--- src/rtl/square_arb_pkg.sv ---
// Shared types for the square-draw arbiter.
//   arb_state_t : arbiter FSM states
//   coord_t     : 11-bit unsigned screen coordinate
package square_arb_pkg;

  localparam int COORD_W = 11;

  typedef logic [COORD_W-1:0] coord_t;

  typedef enum logic [2:0] {
    IDLE   = 3'd0,
    LAUNCH = 3'd1,
    DRAW   = 3'd2,
    ACK    = 3'd3,
    SETTLE = 3'd4
  } arb_state_t;

endpackage

--- src/rtl/square_draw_arbiter_rr_pick.sv ---
// rr_pick: combinational round-robin selector.
// Searches upward from (rr_ptr + 1) mod N_REQ, wrapping, and returns the
// first set request bit.
//   req    : request vector
//   rr_ptr : index of the previous winner
//   valid  : at least one request is set
//   winner : index of the selected request (0 when valid is low)
module rr_pick #(
  parameter int N_REQ = 4,
  parameter int ID_W  = (N_REQ > 1) ? $clog2(N_REQ) : 1
) (
  input  logic [N_REQ-1:0] req,
  input  logic [ID_W-1:0]  rr_ptr,
  output logic             valid,
  output logic [ID_W-1:0]  winner
);

  always_comb begin
    int          idx;
    logic [ID_W-1:0] idx_v;
    valid  = 1'b0;
    winner = '0;
    idx    = 0;
    idx_v  = '0;
    // Offset 1..N_REQ so the previous winner is considered last.
    for (int i = 1; i <= N_REQ; i++) begin
      idx   = (int'(rr_ptr) + i) % N_REQ;
      idx_v = ID_W'(idx);
      if (!valid && req[idx_v]) begin
        valid  = 1'b1;
        winner = idx_v;
      end
    end
  end

endmodule

--- src/rtl/square_draw_arbiter.sv ---
// square_draw_arbiter: shares one raster-scan square drawer among N_REQ
// requesters. Latches the winner's origin and colour, pulses the drawer
// start, forwards drawer coordinates as pixel writes, then acks.
//
// Ports:
//   clk, reset            : clock, synchronous active-high reset
//   req                   : per-requester draw request (held until ack)
//   req_x0/req_y0         : packed 11-bit origins, requester i at [i*11 +: 11]
//   req_color             : packed colours, requester i at [i*COLOR_W +: COLOR_W]
//   ack                   : one-hot, one-cycle completion pulse
//   busy                  : high in every state except IDLE
//   grant_id              : current/last granted requester
//   drw_start             : one-cycle drawer start pulse
//   drw_x0/drw_y0         : latched origin, stable for the whole operation
//   drw_x/drw_y/drw_done  : drawer coordinate stream and completion pulse
//   pix_x/pix_y           : pixel write coordinate (pass-through of drawer)
//   pix_color             : latched colour of granted requester
//   pix_we                : pixel write enable
//
// Build option: define SQUARE_ARB_CLIP_EN to suppress pixel writes outside
// SCREEN_W x SCREEN_H. Without it no clipping is done.
//
// state  | meaning
// -------+---------------------------------------------------------
// IDLE   | waiting for any request; grant and latch operands on exit
// LAUNCH | drw_start pulse
// DRAW   | pixel write every cycle until drw_done (inclusive)
// ACK    | ack pulse to the granted requester
// SETTLE | dead cycle: drawer returns idle, requester drops req
module square_draw_arbiter
  import square_arb_pkg::*;
#(
  parameter int N_REQ    = 4,
  parameter int COLOR_W  = 1,
  parameter int SCREEN_W = 640,
  parameter int SCREEN_H = 480
) (
  input  logic                       clk,
  input  logic                       reset,
  input  logic [N_REQ-1:0]           req,
  input  logic [N_REQ*COORD_W-1:0]   req_x0,
  input  logic [N_REQ*COORD_W-1:0]   req_y0,
  input  logic [N_REQ*COLOR_W-1:0]   req_color,
  output logic [N_REQ-1:0]           ack,
  output logic                       busy,
  output logic [$clog2(N_REQ)-1:0]   grant_id,
  output logic                       drw_start,
  output logic [COORD_W-1:0]         drw_x0,
  output logic [COORD_W-1:0]         drw_y0,
  input  logic [COORD_W-1:0]         drw_x,
  input  logic [COORD_W-1:0]         drw_y,
  input  logic                       drw_done,
  output logic [COORD_W-1:0]         pix_x,
  output logic [COORD_W-1:0]         pix_y,
  output logic [COLOR_W-1:0]         pix_color,
  output logic                       pix_we
);

  localparam int ID_W = $clog2(N_REQ);

  if (N_REQ < 2 || N_REQ > 8) begin : g_bad_n_req
    $error("square_draw_arbiter: N_REQ must be 2..8");
  end
  if (SCREEN_W < 1 || SCREEN_W > 2048 || SCREEN_H < 1 || SCREEN_H > 2048) begin : g_bad_screen
    $error("square_draw_arbiter: SCREEN_W/SCREEN_H must fit the 11-bit coordinate space");
  end

  arb_state_t          state, state_nxt;
  logic [ID_W-1:0]     rr_ptr;
  logic [ID_W-1:0]     grant_r;
  coord_t              x0_r, y0_r;
  logic [COLOR_W-1:0]  color_r;

  logic                pick_valid;
  logic [ID_W-1:0]     pick_winner;
  logic                clip_ok;
  logic                draw_we;

  coord_t              lane_x0    [N_REQ];
  coord_t              lane_y0    [N_REQ];
  logic [COLOR_W-1:0]  lane_color [N_REQ];

  for (genvar g = 0; g < N_REQ; g++) begin : g_lane
    assign lane_x0[g]    = req_x0[g*COORD_W +: COORD_W];
    assign lane_y0[g]    = req_y0[g*COORD_W +: COORD_W];
    assign lane_color[g] = req_color[g*COLOR_W +: COLOR_W];
  end

  rr_pick #(
    .N_REQ (N_REQ),
    .ID_W  (ID_W)
  ) u_rr_pick (
    .req    (req),
    .rr_ptr (rr_ptr),
    .valid  (pick_valid),
    .winner (pick_winner)
  );

  always_ff @(posedge clk) begin
    if (reset) begin
      state <= IDLE;
    end else begin
      state <= state_nxt;
    end
  end

  always_comb begin
    state_nxt = state;
    busy      = 1'b1;
    drw_start = 1'b0;
    draw_we   = 1'b0;
    ack       = '0;
    case (state)
      IDLE: begin
        busy = 1'b0;
        if (pick_valid) begin
          state_nxt = LAUNCH;
        end
      end
      LAUNCH: begin
        drw_start = 1'b1;
        state_nxt = DRAW;
      end
      DRAW: begin
        // The last coordinate arrives together with drw_done, so it is
        // still written in this cycle.
        draw_we = 1'b1;
        if (drw_done) begin
          state_nxt = ACK;
        end
      end
      ACK: begin
        ack[grant_r] = 1'b1;
        state_nxt    = SETTLE;
      end
      SETTLE: begin
        state_nxt = IDLE;
      end
      default: begin
        state_nxt = IDLE;
      end
    endcase
  end

  // Operands are captured once at grant and held until the next grant, so
  // requesters may change their inputs after being granted.
  always_ff @(posedge clk) begin
    if (reset) begin
      rr_ptr  <= ID_W'(N_REQ - 1);
      grant_r <= '0;
      x0_r    <= '0;
      y0_r    <= '0;
      color_r <= '0;
    end else if (state == IDLE && pick_valid) begin
      rr_ptr  <= pick_winner;
      grant_r <= pick_winner;
      x0_r    <= lane_x0[pick_winner];
      y0_r    <= lane_y0[pick_winner];
      color_r <= lane_color[pick_winner];
    end
  end

`ifdef SQUARE_ARB_CLIP_EN
  // 12-bit compare so a limit of 2048 is representable.
  assign clip_ok = ({1'b0, drw_x} < 12'(SCREEN_W)) &&
                   ({1'b0, drw_y} < 12'(SCREEN_H));
`else
  assign clip_ok = 1'b1;
`endif

  assign pix_we    = draw_we & clip_ok;
  assign pix_x     = drw_x;
  assign pix_y     = drw_y;
  assign pix_color = color_r;
  assign grant_id  = grant_r;
  assign drw_x0    = x0_r;
  assign drw_y0    = y0_r;

endmodule

--- config.mk ---
export PLATFORM = asap7
export DESIGN_NAME = square_draw_arbiter
export DESIGN_NICKNAME = d
export VERILOG_FILES = /design/src/rtl/square_arb_pkg.sv /design/src/rtl/square_draw_arbiter_rr_pick.sv /design/src/rtl/square_draw_arbiter.sv
export SDC_FILE = /design/constraint.sdc
export NUM_CORES = 1
export LEC_CHECK = 0
export BUFFER_PORTS_ARGS = -buffer_cell BUFx3_ASAP7_75t_R
export CORE_UTILIZATION = 48
export CORNER = BC
export DETAILED_ROUTE_END_ITERATION = 10
export PLACE_DENSITY = 0.94
export SYNTH_ARGS = -nofsm -noshare
export SYNTH_HDL_FRONTEND = slang
export SYNTH_SLANG_ARGS = --single-unit
--- constraint.sdc ---
# times in ps, capacitances in fF
create_clock -name clk -period 505 [get_ports clk]
set_input_delay 151.5 -clock clk [delete_from_list [all_inputs] [get_ports clk]]
set_output_delay 151.5 -clock clk [all_outputs]
set_load 5 [all_outputs]
After elaboration in Yosys (flattened, before gate mapping)
Cells that the tools add are included.
{"block": "word_totals", "romBits": 0, "out_inout_bits": 54, "in_bits": 121, "latchBits": 0, "wordCells": 67, "memories": 0, "regBits": 30, "ramBits": 0}
{"block": "classes", "add_sub_neg": 4, "n_bitwise": 1, "n_reduce_logical": 10, "n_eq_ne": 5, "magnitude_cmp": 7, "mux": 34, "div_mod_pow": 0, "mul": 0, "n_shift": 0}
{"op": "$bmux 11 s2", "n": 2}
{"op": "$mux 11", "n": 4}
{"op": "$lt 2x3->1 const B", "n": 5}
{"op": "$mux 1", "n": 14}
{"op": "$pmux 3 s4", "n": 1}
{"op": "$bmux 1 s2", "n": 5}
{"op": "$mux 2", "n": 4}
{"op": "$eq 3x2->1 const B", "n": 2}
{"op": "$mux 3", "n": 2}
{"op": "$logic_and 1x1->1", "n": 5}
{"op": "$add 2x1->2 const B", "n": 2}
{"op": "$add 2x2->2 const B", "n": 2}
{"op": "$mux 4", "n": 1}
{"op": "$ne 2x2->1 const B", "n": 2}
{"op": "$eq 3x1->1 const B", "n": 1}
{"op": "$ge 3x3->1 const B", "n": 1}
{"op": "$logic_not 1->1", "n": 3}
{"op": "$logic_not 3->1", "n": 1}
{"op": "$not 2->3", "n": 1}
{"op": "$demux 1 s2", "n": 1}
{"op": "$ge 2x1->1 const B", "n": 1}
{"op": "$reduce_and 2->1", "n": 1}

Logic depth before layout (Yosys ltp)
Gate-level depths: netlist (run 1).
{"block": "logic_depth", "ltp_word": 17, "mapped_depth": 7, "ltp_nobuf": 5}

Hierarchy
A second synthesis (run 1) with hierarchy kept.
{"block": "unflattened", "hier_cells": 263, "hier_area_um2": 35.502}
{"mod": "square_draw_arbiter", "area_per_inst_um2": 34.205, "cells_each": 247, "seq_area_each_um2": 8.748, "instances": 1}
{"mod": "rr_pick", "area_per_inst_um2": 1.298, "cells_each": 16, "seq_area_each_um2": 0.000, "instances": 1}

Worst setup path before layout (run 1)
Ideal clock, no wire load.
{"block": "synth_timing", "path_type": "input -> output", "start": "input port drw_x[0]", "end": "output port pix_x[0]", "path_buffers": 1, "stages": 1, "t_required_ps": 353.5, "slack_ps": 185.2, "t_arrival_ps": 168.3, "path_cell_list": "BUFx2"}
{"element": "start: declaration", "line": "square_draw_arbiter.sv:50", "source": "input logic [COORD_W-1:0] drw_x,"}
{"element": "end: declaration", "line": "square_draw_arbiter.sv:53", "source": "output logic [COORD_W-1:0] pix_x,"}
No word-level cell between the ends.

Worst setup path after layout (run 1)
{"block": "layout_timing", "start": "input port req[1]", "end": "register y0_r[0], in the netlist drw_y0[0]"}
{"block": "layout_via", "elab_chain_cells": 16, "word_cells_on_any_way": 27, "cone_classes": "mux (19); bitwise (1); reduce/logical (7)"}
{"element": "start: declaration", "line": "square_draw_arbiter.sv:40", "source": "input logic [N_REQ-1:0] req,"}
{"element": "$bmux 1 s2", "line": "square_draw_arbiter_rr_pick.sv:29", "source": "if (!valid && req[idx_v]) begin"}
{"element": "$mux 1 (not written as such)", "line": "square_draw_arbiter_rr_pick.sv:29"}
{"element": "$mux 1", "line": "square_draw_arbiter_rr_pick.sv:29"}
{"element": "$logic_not 1->1", "line": "square_draw_arbiter_rr_pick.sv:29"}
{"element": "$logic_and 1x1->1", "line": "square_draw_arbiter_rr_pick.sv:29"}
{"element": "$mux 1", "line": "square_draw_arbiter_rr_pick.sv:29"}
{"element": "$logic_not 1->1", "line": "square_draw_arbiter_rr_pick.sv:29"}
{"element": "$logic_and 1x1->1", "line": "square_draw_arbiter_rr_pick.sv:29"}
{"element": "$mux 1", "line": "square_draw_arbiter_rr_pick.sv:29"}
{"element": "$logic_not 1->1", "line": "square_draw_arbiter_rr_pick.sv:29"}
{"element": "$logic_and 1x1->1", "line": "square_draw_arbiter_rr_pick.sv:29"}
{"element": "$mux 2", "line": "square_draw_arbiter_rr_pick.sv:29"}
{"element": "$not 2->3 (not written as such)", "line": "square_draw_arbiter.sv:158", "source": "y0_r <= lane_y0[pick_winner];"}
{"element": "$bmux 11 s2", "line": "square_draw_arbiter.sv:158"}
{"element": "$mux 11 (not written as such) (2 in a row)", "line": "square_draw_arbiter.sv:158"}
{"element": "end signal: assignment", "line": "square_draw_arbiter.sv:158"}
{"element": "end: declaration", "line": "square_draw_arbiter.sv:71", "source": "coord_t x0_r, y0_r;"}
Parallel ways exist; a longest one is shown, timed or not. The select of a mux whose other input is x is not followed.
A chain may end at the register's enable or synchronous reset.

==> results by stage, run 1 <==
Run status:
- The flow ran to the end, and the final reports show no timing, DRC or antenna violations.

Setup path:
- In this run the critical register-to-register path is launched from rr_ptr[0].
- The capturing point of the worst reg2reg path is drw_x0[4].
- The signal on the critical path passes through BUFx3 -> NAND2x1 -> OA211x2 -> OAI21x1 -> AO211x2 -> OA211x2.
- The critical path crosses 6 cells after its start point.
- Along the worst path, the maximum fanout reaches 33.
- The worst setup path is launched from an input port.
- By instance count, the cell type seen most on the critical path is OA211x2_ASAP7_75t_R.
- For the worst setup path, the data required time is 536 ps.
- The number of buffers and inverters on the critical path is 1.
- STA classifies the critical path endpoint as a flop.
- The slowest stage of the critical path is the OAI21x1_ASAP7_75t_R cell.
- The length in cells of the worst reg-to-reg path is 5.
- The type of the worst setup path is input port to flop.
- The worst register-to-register path has a setup slack of 235 ps.
- The cell family contributing the most delay on the critical path is compound AO/OA/AOI/OAI gates.
- For this run, the slowest stage of the critical path takes 85 ps.
- Data arrives at the worst endpoint at 370 ps.

Floorplan:
- The boundary pin count is 175.
- The y dimension of the die is 10.5 microns.
- From left edge to right edge, the die measures 10.5 microns.
- The floorplan step defined a die boundary enclosing 110 sq um.
- The starting density of the core is 49.0%.
- The core region is 70.5 sq um.
- The number of core rows is 31.

Power:
- The internal power of the cells totals 0.299 mW.
- Of the total power, registers draw 29.1%.
- Dividing total power by cell area gives a power density of 10400 mW/mm^2.
- The combinational power share is 51.3%.
- The switching power total is 0.172 mW.
- The static power due to leakage is 26.9 nW.
- The highest ir drop seen on vdd is 2.11 mV.
- The clock network is responsible for 19.6% of the overall power.
- Net switching is 36.6% of the power.

Min path:
- The path class of the tightest hold or removal check is flop to flop.
- Along the worst hold path, the cell count comes to 1.
- The worst hold path begins at state[2].
- The worst hold path terminates at state[0].

Finish:
- Compared with the post-synthesis result, the final layout area differs by 30.9%.
- Excluding fillers, the count of instances in the completed layout stands at 445.
- In the final layout, the share of cells above drive strength 1 is 53.3%.
- The net count of the finished layout is 503.
- The final antenna diode count is 0.
- The final core area utilization is 64.2%.

Placement:
- The number of port buffers is 130.
- The weighted congestion reported at the end of routability-driven placement is 0.571.
- Detailed placement ended at an HPWL of 751 microns.
- Including well taps, the total number of placed cells is 437.
- The worst slack at placement is 124 ps.

Clock tree:
- Clock tree synthesis found a total of 30 sinks.
- The CTS root buffer is BUFx2_ASAP7_75t_R.
- The total of hold buffers inserted after clock tree synthesis is 0.
- The TritonCTS clock tree is built.
- In this run, post-CTS repair resized a total of 0 instances.
- The depth of the CTS H-tree is 2.
- The clock-pin transition on the worst setup and hold timing paths is 23 ps.
- The number of buffers added by the clock tree synthesis step is 5.
- The post-CTS setup buffer count is 0.
- The number of buffers on the longest clock path is 2.
- For the worst-skew pair, the clock arrives at the later sink with an insertion delay of 38 ps.

STA:
- The clock period could shrink to 340 ps.
- The worst-case headroom to the max-slew limit is 46.7%.
- The worst path uses 67.3% of the clock period.
- The final number of hold-violating endpoints is 0.
- The aggregate negative setup slack is 0 ps.
- The final worst clock skew is 2.73 ps.
- The maximum achievable frequency is 2.94 GHz.
- Setup repair after global routing left no endpoint under its margin.
- The max-slew violation count is 0.
- The number of endpoints failing setup at the final stage is 0.
- In the post-route analysis, the smallest setup slack over all paths is 165 ps.
- For the pin with the worst max-slew slack, the measured transition is 171 ps.

Yosys:
- After technology mapping, the gate count stands at 293.
- The share of the synthesized area in the top cell type is 25.3%.
- The share of the synthesized netlist area taken by xor and xnor gates is 0%.
- In this run, synthesis produced a sequential element count of 30.
- The post-synthesis compound-gate area fraction is 41.8%.
- For this run, the number of Yosys warnings is 1.
- The cell area after synthesis is 34.6 sq um.
- The share of synthesized cell area in and, or, nand and nor gates is 17.5%.
- The share of the Yosys chip area taken by registers is 25.3%.
- The distinct cell type count after synthesis is 25.
- The synthesized netlist devotes 0% of its cell area to adder and majority cells.
- After synthesis, the cell types taking the most area are DFFHQNx1_ASAP7_75t_R, AO221x1_ASAP7_75t_R, OA211x2_ASAP7_75t_R, AND3x1_ASAP7_75t_R, BUFx2_ASAP7_75t_R.
- The average cell area after synthesis is 0.118 sq um.
- The largest area contributor in the synthesized netlist is DFFHQNx1_ASAP7_75t_R.
- Counting every net in the synthesized netlist gives 414.
- The combinational family with the most area after synthesis is compound AO/OA/AOI/OAI gates.

Route:
- The detailed router put a total of 288 microns of wire on M2.
- Once detail routing completed, the nets flagged for antenna violations numbered 0.
- The number of iterations in the first detailed-routing pass is 4.
- The number of vias per cell is 7.53.
- Wire segments on M4 add up to 113 microns in the final route.
- The routed wire length is 974 microns.
- The total via count in the routed design is 3352.
- Summed over all nets, wire length on M3 after detailed routing comes to 447 microns.
- The DRC violations left is 0.
- The starting DRC count in detailed routing is 129.
- The detail-routed net length per standard cell is 2.19 microns.

Global route:
- The final global-route overflow total is 0.
- Entering global routing, the biggest net connects 34 pins.
- The via count of the first global-routing pass is 3198.
- The first global-routing pass estimated 1500 microns of wire.
- The all-layer global routing usage is 10.6%.

Job:
- The tool flagged a number of max-cap violations equal to 0.
per-layer routing:
| metal | share of wire (%) | track usage [%] | up-vias |
|---|---|---|---|
| M1 | - | - | 1250 |
| M7 | 0 | 0 | - |
| M2 | 30 | 21.1 | 1611 |
| M6 | 0 | 0.234 | 0 |
| M4 | 12 | 3.23 | 152 |
| M3 | 46 | 20.5 | 331 |
| M5 | 13 | 7.38 | 8 |
registers in the layout, indices dropped and copies added (netlist names):
register	flops
drw_x0	11
drw_y0	11
grant_id	2
pix_color	1
rr_ptr	2
state	3
layout by cell type, fill, tap and decap left out, drive strengths merged:
cell type,instances
BUF,139
INV,36
AND3,35
OA211,33
DFFHQN,30
AO221,27
NOR2,15
OA21,13
AO32,13
AO21,12
AO211,10
NAND2,6
OR2,4
AND2,3
OR5,1
AOI221,1
OR3,1
OAI21,1
OR4,1
AOI21,1
AND4,1
power by group through the flow:
| stage | registers [mW] | clock network, mW | logic [mW] |
|---|---|---|---|
| floorplan | 0.139 | 0 | 0.192 |
| global placement | 0.140 | 0 | 0.239 |
| detailed placement | 0.141 | 0 | 0.241 |
| CTS | 0.137 | 0.0923 | 0.241 |
| global route | 0.138 | 0.0950 | 0.250 |
| finish | 0.137 | 0.0926 | 0.242 |
stage by stage:
stage / instance area [sq um] / hold WS (ps) / power, mW
after CTS: 45.2 / 48.3 / 0.470
after global routing: 45.2 / 50.1 / 0.484
after floorplan: 34.6 / 43.9 / 0.331
final: 45.2 / 48.1 / 0.471
after detailed placement: 44.1 / 47.5 / 0.381
after global placement: 44.1 / 45.5 / 0.379
Yosys cell counts:
library cell and n:
OR3x2_ASAP7_75t_R 1, OAI21x1_ASAP7_75t_R 1, AND4x1_ASAP7_75t_R 1, AOI221x1_ASAP7_75t_R 1, BUFx3_ASAP7_75t_R 7, NOR2x1_ASAP7_75t_R 15, BUFx2_ASAP7_75t_R 41, BUFx6f_ASAP7_75t_R 1
NAND2x2_ASAP7_75t_R 1, AOI21x1_ASAP7_75t_R 1, OR4x1_ASAP7_75t_R 1, AO221x1_ASAP7_75t_R 27, AND2x4_ASAP7_75t_R 1, NAND2x1_ASAP7_75t_R 5, AO21x1_ASAP7_75t_R 12, AO211x2_ASAP7_75t_R 10
AND2x2_ASAP7_75t_R 2, OA21x2_ASAP7_75t_R 13, OR5x1_ASAP7_75t_R 1, OR2x2_ASAP7_75t_R 4, OA211x2_ASAP7_75t_R 33, INVx1_ASAP7_75t_R 36, AO32x1_ASAP7_75t_R 13, DFFHQNx1_ASAP7_75t_R 30
AND3x1_ASAP7_75t_R 35
worst max path at each step:
stage,start,to,slack [ps]
global placement,req[1],drw_y0[2],126
floorplan,drw_x[0],pix_x[0],185
CTS,req[1],drw_x0[4],170
finish,req[1],drw_y0[0],165
detailed placement,req[1],drw_y0[0],124
global route,req[1],drw_y0[0],161
layout make-up:
type                    instances  area (sq um)
fillers                       364          25.3
multi-input cells             178          20.5
repair buffers                131          11.5
flip-flops and latches         30          8.75
well taps                      62          1.81
inverters                      36          1.57
clock buffers                   8          1.15
cells by family (layout without fill, tap and decap cells):
kind of cell           after synthesis  count (layout)
flip-flops                          30              30
AO/OA/AOI/OAI                      111             111
buffers and inverters               85             175
AND/OR/NAND/NOR                     67              67
Note: power is estimated with default switching activity, not from simulation.
==> inputs of run 2 (changes only) <==
Settings changed: ABC_AREA from default to 1, CORE_UTILIZATION 48 to 49, PLACE_DENSITY 0.94 to 0.9.
Clock period 505 ps to 330 ps, I/O delays scaled along.
==> run 2 against run 1 <==
Cell area increased by 30%; combinational power increased to 6.9 times the previous value; sequential power increased by 99%; via count increased by 13%; routed wire length increased by 12%; clock skew increased by 0.25 ps; setup slack got worse by 140 ps; non-clock buffer count increased by 11; sequential share of layout area decreased by 4.5 points; largest power group unchanged.
==> results by stage, run 2 <==
Run status:
- The flow ran to the end, and the final reports show no timing, DRC or antenna violations.

Global route:
- The final global-route overflow total is 0.
- The all-layer global routing usage is 9.79%.
- Entering global routing, the biggest net connects 27 pins.
- The global-route wire length before repair is 1760 microns.
- The via count of the first global-routing pass is 3888.

Floorplan:
- The total area inside the core boundary comes to 95.5 sq um.
- In this run the count of I/O pins placed on the die edge is 175.
- The overall die width is 11.9 microns.
- The starting density of the core is 50.0%.
- The floorplan step defined a die boundary enclosing 141 sq um.
- From bottom edge to top edge, the die measures 11.9 microns.
- The number of core rows is 36.

Setup path:
- The largest single stage delay on the critical path is 69 ps.
- The standard cell with the maximum stage delay on the critical path is DFFHQNx1_ASAP7_75t_R.
- The type of the worst setup path is flop to flop.
- At the worst endpoint, the required time is 357 ps.
- In this run the critical register-to-register path is captured at drw_y0[6].
- In this run the worst setup path begins at rr_ptr[0].
- The biggest fanout along the worst timing path is 26.
- Data arrives at the worst endpoint at 327 ps.
- The family with the most delay on the worst path is buffers and inverters.
- The setup slack of the most critical reg-to-reg path is 30 ps.
- The critical path goes through INVx5 -> NAND2x1 -> AOI21x1 -> NOR2x2 -> INVx1 -> AOI21x1 -> NOR2x2 -> BUFx3 -> OAI21x1 -> AOI21x1 -> NOR2x1 -> AOI21x1.
- The startpoint identified for the worst register-to-register timing path is rr_ptr[0].
- The worst path buffer plus inverter count is 3.
- The most numerous cell type found on the critical path is AOI21x1_ASAP7_75t_R.
- The length in cells of the worst reg-to-reg path is 12.
- STA classifies the critical path endpoint as a flop.
- The worst setup path is launched from a flop.

Yosys:
- The number of flip-flops and latches in the synthesized netlist is 30.
- Yosys attributes the largest share of cell area to DFFHQNx1_ASAP7_75t_R, AOI21x1_ASAP7_75t_R, OAI21x1_ASAP7_75t_R, NAND3x1_ASAP7_75t_R, NAND2x1_ASAP7_75t_R.
- In the synthesized netlist, the number of instances is 406.
- The distinct cell type count after synthesis is 30.
- The largest area contributor in the synthesized netlist is DFFHQNx1_ASAP7_75t_R.
- The yosys synthesis warning count is 1.
- The share of the yosys chip area belonging to registers is 18.3%.
- The most used flip-flop cell after synthesis is DFFHQNx1_ASAP7_75t_R.
- The cell area after synthesis is 47.8 sq um.
- The average cell area after synthesis is 0.118 sq um.
- Counting every net in the synthesized netlist gives 527.
- The share of the synthesized area in the top cell type is 18.3%.
- The most repeated cell in the gate-level netlist after synthesis is NAND2x1_ASAP7_75t_R.
- By count the netlist is led by NAND2x1_ASAP7_75t_R, AOI21x1_ASAP7_75t_R, OAI21x1_ASAP7_75t_R.
- The fraction of registers with async set/reset is 0%.

Finish:
- The count of non-filler cells in the finished layout is 581.
- The final antenna diode count is 0.
- At the end of the flow, the number of nets in the layout was 631.
- The final standard cell area without fillers is 58.8 sq um.
- The layout has 481 filler cells.
- Once layout is complete, the utilization of the core stands at 61.6%.
- The fraction of layout instances using a drive strength above 1 is 43.2%.
- The library cell used most frequently in the layout, excluding fill and tap cells, is BUFx3_ASAP7_75t_R.
- From synthesis to final layout, the design area changed by 23.1%.
- In the layout the commonest cells are BUFx3_ASAP7_75t_R, NAND2x1_ASAP7_75t_R, AOI21x1_ASAP7_75t_R, OAI21x1_ASAP7_75t_R, INVx1_ASAP7_75t_R.

Route:
- For this run, design rule violations remaining after detail routing come to 0.
- The number of vias per cell is 6.50.
- The remaining antenna violation count after routing is 0.
- The number of iterations in the first detailed-routing pass is 4.
- After detailed routing, the average wire length per cell comes to 1.87 microns.
- After detailed routing, the total wire length is 1090 microns.
- The first routing iteration left 60 violations.
- For this block, the via count after detailed routing is 3775.

Min path:
- The classification of the worst-slack hold path is flop to flop.
- The origin of the worst min-delay path is pix_color.
- The cell depth of the worst hold path is 2.
- The endpoint of the worst hold path is pix_color.

STA:
- Setup violations remaining at the end of the flow were counted as 0.
- The actual slew at the worst max-slew pin is 97.2 ps.
- Setup repair after global routing left no endpoint under its margin.
- The max-slew violation count came to 0.
- The aggregate negative setup slack is 0 ps.
- Headroom to the max-slew limit came out at 69.6%.
- The worst hold slack across all endpoints is 45.7 ps.
- Timing would allow up to 3.33 GHz.
- The final number of hold-violating endpoints was 0.
- The part of the cycle the worst path needs is 91.0%.
- The final critical delay including setup and external delays is 300 ps.
- The final worst clock skew is 2.98 ps.

Placement:
- Detailed placement finished with a half-perimeter wire length of 907 microns.
- The congestion estimate from routability-driven global placement came to 0.552.
- After detailed placement, the design holds a cell count of 575.
- The placed instances occupy a cell area of 58.4 sq um.
- The count of buffers added on input and output ports is 130.

Clock tree:
- The total of cells resized after clock tree synthesis is 0.
- The count of clock tree sinks is 30.
- Hold repair after CTS inserted 0 buffers.
- TritonCTS built the clock tree.
- Post-CTS timing repair inserted 0 buffers for setup.
- The clock-pin transition on the worst setup and hold timing paths is 21 ps.
- The later pin in the worst-skew pair is clocked with a latency of 37 ps.
- The CTS root buffer is BUFx2_ASAP7_75t_R.
- The H-tree was split into 2 levels.
- The number of buffers added by the clock tree synthesis step is 5.
- The number of buffers on the longest clock path is 2.

Power:
- The switching power total is 1.17 mW.
- The share of total power dissipated in sequential elements is 13.5%.
- The power density over the cells is 34300 mW/mm^2.
- The combinational power share is 82.7%.
- The static power due to leakage is 37.9 nW.
- The worst-case IR drop observed on VDD is 12.0 mV.
- The cell-internal power is 0.853 mW.
- The switching power share of the total is 57.7%.
- The clock share of power is 3.7%.

Job:
- The number of maximum-capacitance constraint violations is 0.
run 2: worst max path at each step:
stage | endpoint | slack [ps] | cells past startpoint
6_report | drw_y0[6] | 30 | 12
4_1_cts | drw_y0[6] | 39 | 12
5_1_grt | drw_y0[6] | 21 | 12
3_3_place_gp | drw_y0[6] | 20 | 13
3_5_place_dp | drw_y0[6] | 17 | 12
2_1_floorplan | drw_x0[0] | 43 | 13
run 2: routing by layer:
metal | track usage (%) | vias to the layer above | wire [microns]
M7 | 0 | - | 0
M6 | 0.138 | 0 | 0
M5 | 5.72 | 6 | 126
M4 | 3.31 | 137 | 98
M3 | 20.4 | 265 | 538
M2 | 18.3 | 1862 | 324
M1 | - | 1505 | -
run 2: layout make-up:
cell class                      instances  area, sq um  share of cell area (%)
Tap cell                               72         2.10                    3.57
Inverter                               40         1.94                    3.30
Sequential cell                        30         8.75                    14.9
Clock buffer                            6        0.481                   0.818
Multi-Input combinational cell        291         32.9                    55.9
Timing Repair Buffer                  142         12.7                    21.5
run 2: metrics by stage:
step	setup WS, ps	total power [mW]
finish	29.8	2.02
global route	21.4	2.09
global placement	19.9	1.92
CTS	38.6	2.02
floorplan	43.0	1.80
detailed placement	16.7	1.94
run 2: cells by family after synthesis:
group	after synthesis	synth area share (%)
buffers and inverters	85	12.8
and+or+nand+nor	170	40.5
xor gates and xnor gates	2	0.702
AOI/OAI and AO/OA	119	27.6
DFF	30	18.3
run 2: power by group through the flow:
| stage | registers (mW) | logic (mW) | clock network [mW] |
|---|---|---|---|
| after floorplan | 0.266 | 1.53 | 0 |
| after global placement | 0.279 | 1.64 | 0 |
| after detailed placement | 0.280 | 1.66 | 0 |
| after CTS | 0.273 | 1.67 | 0.0745 |
| after global routing | 0.277 | 1.74 | 0.0778 |
| final | 0.273 | 1.67 | 0.0749 |
run 2: worst reg2reg max path, stage by stage, from the launching register on:
cell and delay, ps:
DFFHQNx1_ASAP7_75t_R 69, INVx5_ASAP7_75t_R 29, NAND2x1_ASAP7_75t_R 17, AOI21x1_ASAP7_75t_R 16, NOR2x2_ASAP7_75t_R 21, INVx1_ASAP7_75t_R 14, AOI21x1_ASAP7_75t_R 12, NOR2x2_ASAP7_75t_R 12
BUFx3_ASAP7_75t_R 37, OAI21x1_ASAP7_75t_R 29, AOI21x1_ASAP7_75t_R 12, NOR2x1_ASAP7_75t_R 12, AOI21x1_ASAP7_75t_R 10
